Note: the PDK is modified. The flow below ran on ASAP7 with modified .lib files, in which the cells' delays, pin capacitances and power were randomly rescaled. The results are therefore not those of the original ASAP7. The other PDK files (.lef, .gds, wire RC) are unchanged.

==> config.mk <==
export PLATFORM = asap7
export DESIGN_NAME = stage_seq_ctrl
export DESIGN_NICKNAME = d
export VERILOG_FILES = /design/src/rtl/stage_seq_ctrl.sv
export SDC_FILE = /design/constraint.sdc
export NUM_CORES = 1
export LEC_CHECK = 0
export ABC_AREA = 1
export BC_NLDM_LIB_FILES = /design/modified/asap7sc7p5t_AO_RVT_FF_nldm_211120.lib /design/modified/asap7sc7p5t_INVBUF_RVT_FF_nldm_220122.lib /design/modified/asap7sc7p5t_OA_RVT_FF_nldm_211120.lib /design/modified/asap7sc7p5t_SIMPLE_RVT_FF_nldm_211120.lib /design/modified/asap7sc7p5t_SEQ_RVT_FF_nldm_220123.lib
export BUFFER_PORTS_ARGS = -buffer_cell BUFx2_ASAP7_75t_R
export CORE_UTILIZATION = 55
export CORNER = BC
export CTS_CLUSTER_DIAMETER = 8
export DETAILED_ROUTE_END_ITERATION = 10
export PLACE_DENSITY = 0.78
export SLEW_MARGIN = 20
export SYNTH_ARGS = -nofsm -noshare
export SYNTH_HDL_FRONTEND = slang
export SYNTH_SLANG_ARGS = --single-unit
==> constraint.sdc <==
# times in ps, capacitances in fF
create_clock -name clk -period 440 [get_ports clk]
set_input_delay 22 -clock clk [delete_from_list [all_inputs] [get_ports clk]]
set_output_delay 22 -clock clk [all_outputs]
set_load 0.5 [all_outputs]
==> src/rtl/stage_seq_ctrl.sv <==
// Stage sequencer: a 4-phase left/right handshake per instruction, with a latch-then-request
// pass over the class-enabled datapath stages. Optional retire counter: SEQ_INSTR_COUNT_EN.
module stage_seq_ctrl #(
    parameter int NUM_STAGES = 4,
    parameter int PULSE_W    = 2,
    parameter int CLASS_W    = 2,
    parameter logic [NUM_STAGES*(2**CLASS_W)-1:0] MASK_TABLE = 16'h9_9_F_F,
    parameter int CNT_W      = 16
) (
    input  logic                  clk,
    input  logic                  _rst,
    input  logic                  lr,
    output logic                  la,
    input  logic [CLASS_W-1:0]    cls,
    output logic                  rr,
    input  logic                  ra,
    output logic [NUM_STAGES-1:0] _latch,
    output logic [NUM_STAGES-1:0] stage_req,
    input  logic [NUM_STAGES-1:0] stage_ack,
    output logic                  busy
`ifdef SEQ_INSTR_COUNT_EN
    ,
    output logic [CNT_W-1:0]      instr_cnt
`endif
);

    localparam int SW = (NUM_STAGES > 1) ? $clog2(NUM_STAGES) : 1;
    localparam int CW = (PULSE_W > 1) ? $clog2(PULSE_W) : 1;
    localparam logic [CW-1:0] CNT_RELOAD = CW'(PULSE_W - 1);

    typedef enum logic [2:0] {
        IDLE,
        LATCH,
        REQ,
        RELEASE,
        OUT_REQ,
        OUT_REL,
        ACK
    } stateT;

    stateT                 state, stateNext;
    logic [SW-1:0]         stage, stageNext;
    logic [CW-1:0]         cnt, cntNext;
    logic [NUM_STAGES-1:0] maskQ, maskNext;
    logic [NUM_STAGES-1:0] maskSel;
    logic [SW-1:0]         lowestStage, higherStage;
    logic                  higherAny;
    logic [NUM_STAGES-1:0] latchNext, reqNext;

    // Class mask lookup plus two priority encoders: the first enabled stage of the
    // incoming class, and the next enabled stage above the one just finished.
    always_comb begin
        maskSel     = MASK_TABLE[int'(cls)*NUM_STAGES +: NUM_STAGES];
        lowestStage = '0;
        higherStage = '0;
        higherAny   = 1'b0;
        for (int i = NUM_STAGES - 1; i >= 0; i--) begin
            if (maskSel[i]) begin
                lowestStage = SW'(i);
            end
            if (maskQ[i] && (i > int'(stage))) begin
                higherStage = SW'(i);
                higherAny   = 1'b1;
            end
        end
    end

    always_comb begin
        stateNext = state;
        stageNext = stage;
        cntNext   = cnt;
        maskNext  = maskQ;
        unique case (state)
            IDLE: begin
                if (lr && !ra) begin
                    maskNext = maskSel;
                    cntNext  = CNT_RELOAD;
                    if (maskSel == '0) begin
                        stateNext = OUT_REQ;
                    end else begin
                        stageNext = lowestStage;
                        stateNext = LATCH;
                    end
                end
            end
            LATCH: begin
                if (cnt == '0) begin
                    stateNext = REQ;
                end else begin
                    cntNext = cnt - 1'b1;
                end
            end
            REQ: begin
                if (stage_ack[stage]) begin
                    stateNext = RELEASE;
                end
            end
            RELEASE: begin
                if (!stage_ack[stage]) begin
                    if (higherAny) begin
                        stageNext = higherStage;
                        cntNext   = CNT_RELOAD;
                        stateNext = LATCH;
                    end else begin
                        stateNext = OUT_REQ;
                    end
                end
            end
            OUT_REQ: begin
                if (ra) begin
                    stateNext = OUT_REL;
                end
            end
            OUT_REL: begin
                if (!ra) begin
                    stateNext = ACK;
                end
            end
            ACK: begin
                if (!lr) begin
                    stateNext = IDLE;
                end
            end
            default: stateNext = IDLE;
        endcase
    end

    // Outputs are decoded from the next state so they can be registered alongside it.
    always_comb begin
        latchNext = '0;
        reqNext   = '0;
        if (stateNext == LATCH) begin
            latchNext[stageNext] = 1'b1;
        end
        if (stateNext == REQ) begin
            reqNext[stageNext] = 1'b1;
        end
    end

    always_ff @(posedge clk or negedge _rst) begin
        if (!_rst) begin
            state     <= IDLE;
            stage     <= '0;
            cnt       <= '0;
            maskQ     <= '0;
            _latch    <= '0;
            stage_req <= '0;
            la        <= 1'b0;
            rr        <= 1'b0;
            busy      <= 1'b0;
        end else begin
            state     <= stateNext;
            stage     <= stageNext;
            cnt       <= cntNext;
            maskQ     <= maskNext;
            _latch    <= latchNext;
            stage_req <= reqNext;
            la        <= (stateNext == ACK);
            rr        <= (stateNext == OUT_REQ);
            busy      <= (stateNext != IDLE);
        end
    end

`ifdef SEQ_INSTR_COUNT_EN
    // One instruction retires on the ACK->IDLE edge; the count wraps naturally.
    always_ff @(posedge clk or negedge _rst) begin
        if (!_rst) begin
            instr_cnt <= '0;
        end else if (state == ACK && !lr) begin
            instr_cnt <= instr_cnt + 1'b1;
        end
    end
`endif

endmodule

==> asap7_excerpts/config.mk <==
# Excerpt of asap7/config.mk
# A value set with ?= is a default, which the design's own settings replace.
export DONT_USE_CELLS          = *x1p*_ASAP7* *xp*_ASAP7*
export DONT_USE_CELLS          += SDF* ICG*
export MIN_ROUTING_LAYER       ?= M2
export MIN_CLK_ROUTING_LAYER   ?= M4
export MAX_ROUTING_LAYER       ?= M7
==> asap7_excerpts/tech.lef <==
# Excerpt of asap7/lef/asap7_tech_1x_201209.lef
LAYER M2
  TYPE ROUTING ;
  DIRECTION HORIZONTAL ;
  WIDTH 0.018 ;
  PITCH 0.045 0.036 ;
END M2
LAYER M3
  TYPE ROUTING ;
  DIRECTION VERTICAL ;
  PITCH 0.036 ;
  WIDTH 0.018 ;
END M3
LAYER M4
  TYPE ROUTING ;
  DIRECTION HORIZONTAL ;
  PITCH 0.048 ;
  WIDTH 0.024 ;
END M4
LAYER M5
  TYPE ROUTING ;
  DIRECTION VERTICAL ;
  PITCH 0.048 ;
  WIDTH 0.024 ;
END M5
LAYER M6
  TYPE ROUTING ;
  DIRECTION HORIZONTAL ;
  PITCH 0.064 ;
  WIDTH 0.032 ;
END M6
LAYER M7
  TYPE ROUTING ;
  DIRECTION VERTICAL ;
  PITCH 0.064 ;
  WIDTH 0.032 ;
  TYPE ROUTING ;
  DIRECTION VERTICAL ;
END M7
# Excerpt of asap7/lef/asap7sc7p5t_28_R_1x_220121a.lef
SITE asap7sc7p5t
  CLASS CORE ;
  SIZE 0.054 BY 0.270 ;
END asap7sc7p5t
==> asap7_excerpts/setRC.tcl <==
# Excerpt of asap7/setRC.tcl
# kohm/um and fF/um, for estimates until the routed wires are extracted.
set_layer_rc -layer M2 -resistance 4.62311E-02 -capacitance 1.84542E-01
set_layer_rc -layer M3 -resistance 3.63251E-02 -capacitance 1.53955E-01
set_layer_rc -layer M4 -resistance 2.03083E-02 -capacitance 1.89434E-01
set_layer_rc -layer M5 -resistance 1.93005E-02 -capacitance 1.71593E-01
set_layer_rc -layer M6 -resistance 1.18619E-02 -capacitance 1.76146E-01
set_layer_rc -layer M7 -resistance 1.25311E-02 -capacitance 1.47030E-01
set_wire_rc -signal -resistance 3.23151E-02 -capacitance 1.73323E-01
set_wire_rc -clock -resistance 5.13971E-02 -capacitance 1.44549E-01
==> asap7_excerpts/modified/cells.lib <==
/* Modified .lib (not the original ASAP7 values) */
/* An excerpt, not the whole library; the values are the modified ones that the flow read. Cells:
   for some kinds of gate, the type with the most instances after synthesis. Some cells of the worst
   setup path after layout are included. Delay tables are given for some arcs of that path, cut to
   the rows and columns near its slews and loads. The other tables are samples, cut to their first
   index points. All files have the units and conditions of the first. Other cells, attributes and
   tables are omitted. */
/* /design/modified/asap7sc7p5t_AO_RVT_FF_nldm_211120.lib (modified) */
library (asap7sc7p5t_AO_RVT_FF_nldm_211120) {
  delay_model : table_lookup;
  capacitive_load_unit (1,ff);
  leakage_power_unit : "1pW";
  time_unit : "1ps";
  voltage_unit : "1V";
  input_threshold_pct_fall : 50;
  input_threshold_pct_rise : 50;
  nom_voltage : 0.77;
  output_threshold_pct_fall : 50;
  output_threshold_pct_rise : 50;
  slew_lower_threshold_pct_fall : 10;
  slew_lower_threshold_pct_rise : 10;
  slew_upper_threshold_pct_fall : 90;
  slew_upper_threshold_pct_rise : 90;
  lu_table_template (delay_template_7x7_x1) {
    variable_1 : input_net_transition;
    variable_2 : total_output_net_capacitance;
  }
  cell (AOI21x1_ASAP7_75t_R) {
    area : 0.11664;
    leakage_power () {
      value : 62.2103;
    }
    pin (Y) {
      direction : output;
      function : "(!A1 * !B) + (!A2 * !B)";
      max_capacitance : 23.04;
      timing () {
        related_pin : "A1";
        timing_sense : negative_unate;
        timing_type : combinational;
        cell_rise (delay_template_7x7_x1) {
          index_1 ("5, 10, 20");
          index_2 ("0.36, 0.72, 1.44");
          values ( \
            "6.02782, 7.07441, 9.06854", \
            "6.97743, 8.14092, 10.1696", \
            "8.27666, 9.61636, 12.0082" \
          );
        }
      }
    }
    pin (A1) {
      direction : input;
      capacitance : 1.26459;
      rise_capacitance : 1.24775;
      fall_capacitance : 1.26459;
    }
    pin (A2) {
      direction : input;
      capacitance : 1.11157;
      rise_capacitance : 1.11062;
      fall_capacitance : 1.11157;
    }
    pin (B) {
      direction : input;
      capacitance : 1.26645;
      rise_capacitance : 1.26645;
      fall_capacitance : 1.26391;
    }
  }
}
/* /design/modified/asap7sc7p5t_INVBUF_RVT_FF_nldm_220122.lib (modified) */
library (asap7sc7p5t_INVBUF_RVT_FF_nldm_211120) {
  lu_table_template (delay_template_7x7_x1) {
    variable_1 : input_net_transition;
    variable_2 : total_output_net_capacitance;
  }
  cell (BUFx3_ASAP7_75t_R) {
    area : 0.08748;
    leakage_power () {
      value : 95.2395;
    }
    pin (Y) {
      direction : output;
      function : "A";
      max_capacitance : 92.16;
      timing () {
        related_pin : "A";
        timing_sense : positive_unate;
        timing_type : combinational;
        cell_rise (delay_template_7x7_x1) {
          index_1 ("5, 10");
          index_2 ("1.44, 2.88");
          values ( \
            "13.339, 15.2613", \
            "15.097, 16.9942" \
          );
        }
      }
    }
    pin (A) {
      direction : input;
      capacitance : 0.575616;
      rise_capacitance : 0.575494;
      fall_capacitance : 0.575616;
    }
  }
  cell (INVx1_ASAP7_75t_R) {
    area : 0.04374;
    leakage_power () {
      value : 22.8313;
    }
    pin (Y) {
      direction : output;
      function : "!A";
      max_capacitance : 46.08;
    }
    pin (A) {
      direction : input;
      capacitance : 0.594833;
      rise_capacitance : 0.5948;
      fall_capacitance : 0.594833;
    }
  }
  cell (INVx2_ASAP7_75t_R) {
    area : 0.05832;
    pin (Y) {
      direction : output;
      function : "!A";
      max_capacitance : 92.16;
      timing () {
        related_pin : "A";
        timing_sense : negative_unate;
        timing_type : combinational;
        cell_fall (delay_template_7x7_x1) {
          index_1 ("20, 40, 80");
          index_2 ("1.44, 2.88, 5.76");
          values ( \
            "7.1684, 10.0426, 14.434", \
            "8.99611, 12.8804, 18.7439", \
            "11.1151, 16.2682, 24.0613" \
          );
        }
      }
    }
    pin (A) {
      direction : input;
      capacitance : 1.14879;
      rise_capacitance : 1.14796;
      fall_capacitance : 1.14879;
    }
  }
}
/* /design/modified/asap7sc7p5t_OA_RVT_FF_nldm_211120.lib (modified) */
library (asap7sc7p5t_OA_RVT_FF_nldm_211120) {
  lu_table_template (delay_template_7x7_x1) {
    variable_1 : input_net_transition;
    variable_2 : total_output_net_capacitance;
  }
  cell (OAI21x1_ASAP7_75t_R) {
    area : 0.11664;
    leakage_power () {
      value : 62.2707;
    }
    pin (Y) {
      direction : output;
      function : "(!A1 * !A2) + (!B)";
      max_capacitance : 46.08;
      timing () {
        related_pin : "A1";
        timing_sense : negative_unate;
        timing_type : combinational;
        cell_rise (delay_template_7x7_x1) {
          index_1 ("20, 40, 80, 160");
          index_2 ("1.44, 2.88, 5.76, 11.52");
          values ( \
            "12.9963, 16.7005, 23.5605, 37.0923", \
            "16.8258, 21.5801, 29.6028, 43.1946", \
            "22.158, 28.3711, 38.6768, 54.847", \
            "30.0135, 37.7905, 51.285, 72.6553" \
          );
        }
      }
    }
    pin (A1) {
      direction : input;
      capacitance : 1.23921;
      rise_capacitance : 1.23921;
      fall_capacitance : 1.22492;
    }
    pin (A2) {
      direction : input;
      capacitance : 1.07892;
      rise_capacitance : 1.07761;
      fall_capacitance : 1.07892;
    }
    pin (B) {
      direction : input;
      capacitance : 1.37889;
      rise_capacitance : 1.37827;
      fall_capacitance : 1.37889;
    }
  }
}
/* /design/modified/asap7sc7p5t_SIMPLE_RVT_FF_nldm_211120.lib (modified) */
library (asap7sc7p5t_SIMPLE_RVT_FF_nldm_250407) {
  lu_table_template (delay_template_7x7) {
    variable_1 : input_net_transition;
    variable_2 : total_output_net_capacitance;
  }
  power_lut_template (power_template_7x7) {
    variable_1 : input_transition_time;
    variable_2 : total_output_net_capacitance;
  }
  cell (AND3x1_ASAP7_75t_R) {
    area : 0.08748;
    cell_leakage_power : 23.8585;
    leakage_power () {
      value : 23.8585;
    }
    pin (Y) {
      direction : output;
      function : "(A * B * C)";
      max_capacitance : 46.08;
      timing () {
        related_pin : "A";
        timing_sense : positive_unate;
        timing_type : combinational;
        cell_rise (delay_template_7x7) {
          index_1 ("5, 10");
          index_2 ("0.72, 1.44, 2.88");
          values ( \
            "12.6672, 14.7259, 18.2413", \
            "13.677, 15.7243, 19.2343" \
          );
        }
      }
    }
    pin (A) {
      direction : input;
      capacitance : 0.653322;
      rise_capacitance : 0.652422;
      fall_capacitance : 0.653322;
    }
    pin (B) {
      direction : input;
      capacitance : 0.612447;
      rise_capacitance : 0.612447;
      fall_capacitance : 0.601276;
    }
    pin (C) {
      direction : input;
      capacitance : 0.645417;
      rise_capacitance : 0.645417;
      fall_capacitance : 0.633478;
    }
  }
  cell (NAND2x1_ASAP7_75t_R) {
    area : 0.08748;
    cell_leakage_power : 40.1625;
    leakage_power () {
      value : 40.1625;
    }
    pin (Y) {
      direction : output;
      function : "(!A) + (!B)";
      max_capacitance : 46.08;
      internal_power () {
        related_pin : "B";
        rise_power (power_template_7x7) {
          index_1 ("5, 10, 20");
          index_2 ("0.72, 1.44");
          values ( \
            "0.422157, 0.461554", \
            "0.385032, 0.419213", \
            "0.371907, 0.392356" \
          );
        }
      }
    }
    pin (A) {
      direction : input;
      capacitance : 0.981872;
      rise_capacitance : 0.981872;
      fall_capacitance : 0.951232;
    }
    pin (B) {
      direction : input;
      capacitance : 0.9833;
      rise_capacitance : 0.981835;
      fall_capacitance : 0.9833;
    }
  }
  cell (NAND2x2_ASAP7_75t_R) {
    area : 0.1458;
    pin (Y) {
      direction : output;
      function : "(!A) + (!B)";
      max_capacitance : 92.16;
      timing () {
        related_pin : "A";
        timing_sense : negative_unate;
        timing_type : combinational;
        cell_fall (delay_template_7x7) {
          index_1 ("20, 40");
          index_2 ("5.76, 11.52");
          values ( \
            "11.37, 16.7459", \
            "13.5814, 19.7182" \
          );
        }
      }
      timing () {
        related_pin : "B";
        timing_sense : negative_unate;
        timing_type : combinational;
        cell_rise (delay_template_7x7) {
          index_1 ("10, 20");
          index_2 ("2.88, 5.76, 11.52, 23.04");
          values ( \
            "8.83687, 12.3653, 19.2173, 32.7202", \
            "11.409, 15.3278, 22.2024, 35.7409" \
          );
        }
      }
    }
    pin (A) {
      direction : input;
      capacitance : 1.91017;
      rise_capacitance : 1.91017;
      fall_capacitance : 1.85293;
    }
    pin (B) {
      direction : input;
      capacitance : 2.0218;
      rise_capacitance : 2.01833;
      fall_capacitance : 2.0218;
    }
  }
  cell (NOR2x1_ASAP7_75t_R) {
    area : 0.08748;
    cell_leakage_power : 19.2666;
    leakage_power () {
      value : 19.2666;
    }
    pin (Y) {
      direction : output;
      function : "(!A * !B)";
      max_capacitance : 46.08;
      timing () {
        related_pin : "A";
        timing_sense : negative_unate;
        timing_type : combinational;
        cell_fall (delay_template_7x7) {
          index_1 ("20, 40");
          index_2 ("0.72, 1.44");
          values ( \
            "9.04554, 10.9644", \
            "11.6437, 14.1689" \
          );
        }
      }
      internal_power () {
        related_pin : "B";
        rise_power (power_template_7x7) {
          index_1 ("5, 10");
          index_2 ("0.72, 1.44, 2.88");
          values ( \
            "0.81006, 0.828781, 0.843837", \
            "0.789246, 0.804771, 0.82523" \
          );
        }
      }
    }
    pin (A) {
      direction : input;
      capacitance : 1.1766;
      rise_capacitance : 1.13697;
      fall_capacitance : 1.1766;
    }
    pin (B) {
      direction : input;
      capacitance : 1.19253;
      rise_capacitance : 1.19253;
      fall_capacitance : 1.19041;
    }
  }
  cell (NOR2x2_ASAP7_75t_R) {
    area : 0.1458;
    pin (Y) {
      direction : output;
      function : "(!A * !B)";
      max_capacitance : 92.16;
      timing () {
        related_pin : "A";
        timing_sense : negative_unate;
        timing_type : combinational;
        cell_fall (delay_template_7x7) {
          index_1 ("20, 40, 80");
          index_2 ("1.44, 2.88, 5.76");
          values ( \
            "9.0011, 10.9368, 14.1858", \
            "11.5731, 14.1191, 18.3348", \
            "15.0667, 18.3554, 23.9028" \
          );
        }
      }
    }
    pin (A) {
      direction : input;
      capacitance : 2.27697;
      rise_capacitance : 2.20188;
      fall_capacitance : 2.27697;
    }
    pin (B) {
      direction : input;
      capacitance : 2.40471;
      rise_capacitance : 2.40471;
      fall_capacitance : 2.40015;
    }
  }
  cell (TIEHIx1_ASAP7_75t_R) {
    area : 0.04374;
    cell_leakage_power : 0.33729;
    leakage_power () {
      value : 0.33729;
    }
    pin (H) {
      direction : output;
      function : "1";
    }
  }
}
/* /design/modified/asap7sc7p5t_SEQ_RVT_FF_nldm_220123.lib (modified) */
library (asap7sc7p5t_SEQ_RVT_FF_nldm_220123) {
  lu_table_template (delay_template_7x7) {
    variable_1 : input_net_transition;
    variable_2 : total_output_net_capacitance;
  }
  power_lut_template (passive_power_template_7x1) {
    variable_1 : input_transition_time;
  }
  cell (DFFASRHQNx1_ASAP7_75t_R) {
    area : 0.37908;
    leakage_power () {
      value : 101.056;
    }
    pin (QN) {
      direction : output;
      function : "IQN";
      max_capacitance : 46.08;
      timing () {
        related_pin : "CLK";
        timing_sense : non_unate;
        timing_type : rising_edge;
        cell_fall (delay_template_7x7) {
          index_1 ("10, 20, 40, 80");
          index_2 ("11.52, 23.04, 46.08");
          values ( \
            "60.2373, 82.9586, 126.89", \
            "62.5352, 85.2521, 129.157", \
            "65.9423, 88.6871, 132.633", \
            "70.4719, 93.2299, 137.151" \
          );
        }
      }
    }
    pin (CLK) {
      direction : input;
      capacitance : 0.457868;
      rise_capacitance : 0.457868;
      fall_capacitance : 0.457692;
      internal_power () {
        when : "(!D * !RESETN * !SETN * !QN)";
        rise_power (passive_power_template_7x1) {
          index_1 ("5, 10");
          values ( \
            "0.3345, 0.32966" \
          );
        }
      }
    }
    pin (D) {
      direction : input;
      capacitance : 0.56732;
      rise_capacitance : 0.56732;
      fall_capacitance : 0.564665;
    }
    pin (RESETN) {
      direction : input;
      capacitance : 0.730647;
      rise_capacitance : 0.730647;
      fall_capacitance : 0.728276;
    }
    pin (SETN) {
      direction : input;
      capacitance : 1.05966;
      rise_capacitance : 1.05752;
      fall_capacitance : 1.05966;
    }
    ff (IQN,IQNN) {
      clear : "!SETN";
      clocked_on : "CLK";
      next_state : "!D";
      preset : "!RESETN";
    }
  }
}
(results with the modified .lib)
== Cells and area after synthesis, for the excerpt's cell types ==
{| class="wikitable"
|+ Cells by type
! cell type !! count !! area (um^2)
|-
| NOR2x1 || 29 || 2.537
|-
| NAND2x1 || 27 || 2.362
|-
| INVx1 || 27 || 1.181
|-
| DFFASRHQNx1 || 19 || 7.203
|-
| OAI21x1 || 10 || 1.166
|-
| NAND2x2 || 6 || 0.875
|-
| AOI21x1 || 5 || 0.583
|-
| NOR2x2 || 4 || 0.583
|-
| INVx2 || 4 || 0.233
|-
| AND3x1 || 3 || 0.262
|-
| BUFx3 || 2 || 0.175
|-
| TIEHIx1 || 1 || 0.044
|-
| other types (11) || 22 || 2.916
|-
| total || 159 || 20.120
|}

== Slew, load and delay along the final worst setup path ==
Loads are pin plus wire capacitance. Wire resistance can move a delay away from a plain table lookup.

* Kind: reg-to-reg
* Clock arrival at the launching flip-flop: 36.4 ps

{| class="wikitable"
|+ Arcs
! cell type !! timing arc !! edges !! input wire delay (ps) !! input transition (ps) !! fanout !! load capacitance (fF) !! cell delay (ps)
|-
| DFFASRHQNx1 || CLK->QN || rise->fall || 0.0 || 24.7 || 7 || 12.36 || 63.7
|-
| OAI21x1 || A1->Y || fall->rise || 2.4 || 62.3 || 2 || 2.48 || 23.8
|-
| INVx2 || A->Y || rise->fall || 0.1 || 29.0 || 1 || 2.22 || 9.7
|-
| NAND2x2 || B->Y || fall->rise || 0.2 || 12.5 || 4 || 5.78 || 12.8
|-
| NAND2x2 || A->Y || rise->fall || 0.6 || 20.2 || 5 || 6.62 || 12.0
|-
| OAI21x1 || A1->Y || fall->rise || 0.4 || 20.7 || 5 || 6.78 || 25.8
|-
| NOR2x2 || A->Y || rise->fall || 0.9 || 43.2 || 1 || 2.07 || 13.0
|-
| NAND2x2 || B->Y || fall->rise || 0.2 || 14.0 || 4 || 4.98 || 12.3
|-
| NOR2x1 || A->Y || rise->fall || 0.3 || 20.0 || 1 || 0.66 || 8.9
|}

* Data arrival time: 223.6 ps
* Data required time: 473.7 ps
* Slack: 250.2 ps

(results with the modified .lib)
==> PnR_summary.wiki <==
{| class="wikitable"
! Metric !! Value
|-
| Run status || complete, no violations
|-
| Worst setup path startpoint || stage[0]
|-
| Family with the most delay on the worst path || flip-flops
|-
| Worst endpoint required time || 474 ps
|-
| Antenna Violating Nets Remaining || 0
|-
| Internal power consumption || 0.207 mW
|-
| Logic depth of the worst path, buffers included || 8
|-
| Count of synthesis-stage warnings from yosys || 1
|-
| Number of nets in the finished design || 206
|-
| Maximum fanout along the worst path || 7
|-
| Commonest cells after routing, fill and taps aside || NOR2x1_ASAP7_75t_R (29), INVx1_ASAP7_75t_R (27), NAND2x1_ASAP7_75t_R (27)
|-
| Power Dens Cells || 16700 nW/um2
|-
| Ant diodes || 0
|-
| Global-route wire length before repair || 492 um
|-
| Clock Path Buffers || 2
|-
| R2R depth || 8
|-
| Crit path largest cell delay || 64 ps
|-
| Most common cell on crit path || NAND2x2_ASAP7_75t_R
|-
| Last element of the critical path || stage_req[1]
|-
| Hold Vio Cnt, Final || 0
|-
| Cell area after synthesis || 20.1 um2
|-
| Post-CTS sizing || 0
|-
| H-tree depth reported by CTS || 1
|-
| Distinct cells, synth || 23
|-
| Fraction of layout cells with a size suffix above 1 || 23.1%
|-
| Combinational share of power || 65.3%
|-
| Number of global-route vias before repair || 1256
|-
| Number of maximum-capacitance constraint violations || 0
|-
| Hold-fix buffers, CTS || 1
|-
| Detailed placement HPWL || 235 um
|-
| Critical Path Source Type || flop
|-
| Switch Pwr || 0.181 mW
|-
| Reg2reg start || stage[0]
|-
| RSZ-0062 raised after global routing || false
|-
| Final estimated routing congestion in global placement || 0.469
|-
| Util after Layout || 65.1%
|-
| Transition time at the pin with the least slew margin || 70.3 ps
|-
| Clock tree from TritonCTS || built
|-
| Period minus WS final || 190 ps
|-
| Class of the tightest hold or removal check || in2reg
|-
| Average wire per standard cell || 1.12 um
|-
| Chain of cells forming the critical path || OAI21x1, INVx2, NAND2x2, NAND2x2, OAI21x1, NOR2x2, NAND2x2, NOR2x1
|-
| Post-Synthesis Mean Instance Area || 0.127 um2
|-
| Total Die Area || 64.8 um2
|-
| Number of buffers added by the clock tree synthesis step || 3
|-
| GRT Resource Usage Total || 5.68%
|-
| Sequential element share of the synthesized area || 35.8%
|-
| Critical Path AT || 224 ps
|-
| IR drop worst, VDD || 0.00431 V
|-
| Post-detailed-routing wire length || 268 um
|-
| Uppermost layer routed || M5
|-
| R2R Path End || stage_req[1]
|-
| Worst slew margin || 78.0%
|-
| Core area || 35.6 um2
|-
| Class of the most critical setup path || reg2reg
|-
| IO buf count || 19
|-
| Switching part of the total || 46.6%
|-
| DIE WIDTH || 8.05 um
|-
| Routed wl M3 || 142 um
|-
| Effective utilization at floorplan || 56.5%
|-
| Via-per-instance ratio || 5.04
|-
| M4 layer wire length in the routed design || 21 um
|-
| Pleak || 6.42 nW
|-
| Total congestion overflow || 0
|-
| Top-level I/O count || 21
|-
| Total DRC errors in the routed layout || 0
|-
| Clock network power share || 9.7%
|-
| Endpoint type of the worst setup path || flop
|-
| First-iteration detailed-routing DRC count || 23
|-
| Number of pins with negative max-slew slack in the final report || 0
|-
| Area overhead of the layout relative to synthesis || 15.1%
|-
| Gate count of the mapped netlist || 159
|-
| Maximum number of pins on one net before global-route repair || 20
|-
| Die boundary height || 8.05 um
|-
| Master of the slowest instance on the critical path || DFFASRHQNx1_ASAP7_75t_R
|-
| Power after layout || 0.387 mW
|-
| Total via count in the routed design || 1205
|-
| CP bufs+invs || 1
|-
| Max Clock Skew || 2.49 ps
|-
| Flop-to-flop setup slack || 250 ps
|-
| M2 layer wirelength in the final routing || 94 um
|-
| Total number of clock tree sinks || 19
|-
| Post CTS Setup Buffer Count || 0
|-
| Commonest non-fill, non-tap cell in the layout || NOR2x1_ASAP7_75t_R
|-
| Final setup TNS || 0 ps
|-
| Clk slew on worst S/H paths || 25 ps
|-
| Number of placement rows || 22
|-
| Max Freq || 5270 MHz
|-
| Register bit total from synthesis || 19
|-
| Share of power burned in registers || 25.0%
|-
| Final setup vio count || 0
|-
| Clock latency on the worst-skew pair || 36 ps
|-
| Ratio of final minimum period to clock period || 43.1%
|-
| Number of optimization iterations in the first detailed-route pass || 2
|-
| Cell at the root of the clock tree || BUFx2_ASAP7_75t_R
|}
cell usage after synthesis:
cell	n	area share, %
NAND2x2_ASAP7_75t_R	6	4.3
NAND3x1_ASAP7_75t_R	7	5.6
OAI21x1_ASAP7_75t_R	10	5.8
AO21x1_ASAP7_75t_R	1	0.43
NOR3x1_ASAP7_75t_R	2	1.6
NAND2x1_ASAP7_75t_R	27	12
NOR2x2_ASAP7_75t_R	4	2.9
INVx2_ASAP7_75t_R	4	1.2
TIEHIx1_ASAP7_75t_R	1	0.22
NOR2x1_ASAP7_75t_R	29	13
AND4x1_ASAP7_75t_R	1	0.51
BUFx2_ASAP7_75t_R	1	0.36
BUFx4f_ASAP7_75t_R	1	0.58
AOI21x1_ASAP7_75t_R	5	2.9
INVx1_ASAP7_75t_R	27	5.9
INVx6_ASAP7_75t_R	1	0.58
AND3x1_ASAP7_75t_R	3	1.3
INVx4_ASAP7_75t_R	3	1.3
OA21x2_ASAP7_75t_R	3	1.5
BUFx3_ASAP7_75t_R	2	0.87
BUFx12f_ASAP7_75t_R	1	1.3
DFFASRHQNx1_ASAP7_75t_R	19	36
BUFx6f_ASAP7_75t_R	1	0.72
stage by stage:
step                setup slack, ps  area (um2)  hold WS (ps)  instances
floorplan                       277        20.9          8.14        177
global placement                256        22.8          33.0        234
detailed placement              255        22.8          33.5        234
CTS                             252        23.2          3.82        239
global route                    245        23.2          2.20        239
finish                          250        23.2          4.67        239
tightest hold or removal path, stage by stage:
cell and delay, ps:
BUFx2_ASAP7_75t_R 12, NOR2x1_ASAP7_75t_R 6, AO21x1_ASAP7_75t_R 13
cells by family after synthesis:
group	after synthesis	synth area share [%]
buf+inv	41	12.8
simple gates	79	40.6
compound gates	19	10.7
flops	19	35.8
other cells	1	0.217
final cells by class:
class | instances | area (um2)
Tie cell | 19 | 0.831
Tap cell | 44 | 1.28
Clock buffer | 4 | 0.292
Inverter | 35 | 1.79
Timing Repair Buffer | 20 | 1.46
Fill cell | 213 | 12.4
Sequential cell | 19 | 7.20
Multi-Input combinational cell | 98 | 10.3
metal layers:
metal | GRT usage [%] | vias up
M1 | - | 520
M4 | 1.51 | 13
M5 | 1.78 | 0
M3 | 12.7 | 52
M2 | 11.5 | 620
M6 | 0 | 0
M7 | 0 | -
how the worst min path moves through the flow:
stage	start	to	depth (start not counted)
4_1_cts	cls[1]	maskQ[2]	3
3_5_place_dp	maskQ[0]	maskQ[0]	1
2_1_floorplan	_rst	_latch[0]	0
6_report	cls[1]	maskQ[2]	3
3_3_place_gp	maskQ[0]	maskQ[0]	1
5_1_grt	cls[1]	maskQ[2]	3
power groups by stage:
| stage | clock (mW) | combinational [mW] | sequential, mW |
|---|---|---|---|
| 2_1_floorplan | 0 | 0.258 | 0.0817 |
| 3_3_place_gp | 0 | 0.251 | 0.0982 |
| 3_5_place_dp | 0 | 0.254 | 0.0988 |
| 4_1_cts | 0.0386 | 0.254 | 0.0970 |
| 5_1_grt | 0.0406 | 0.264 | 0.0983 |
| 6_report | 0.0374 | 0.253 | 0.0969 |
state kept, by name, indices dropped and copies added (netlist names):
register	count
_latch	4
busy	1
cnt	1
la	1
maskQ	2
rr	1
stage	2
stage_req	4
state	3
Note: power is estimated with default switching activity, not from simulation.
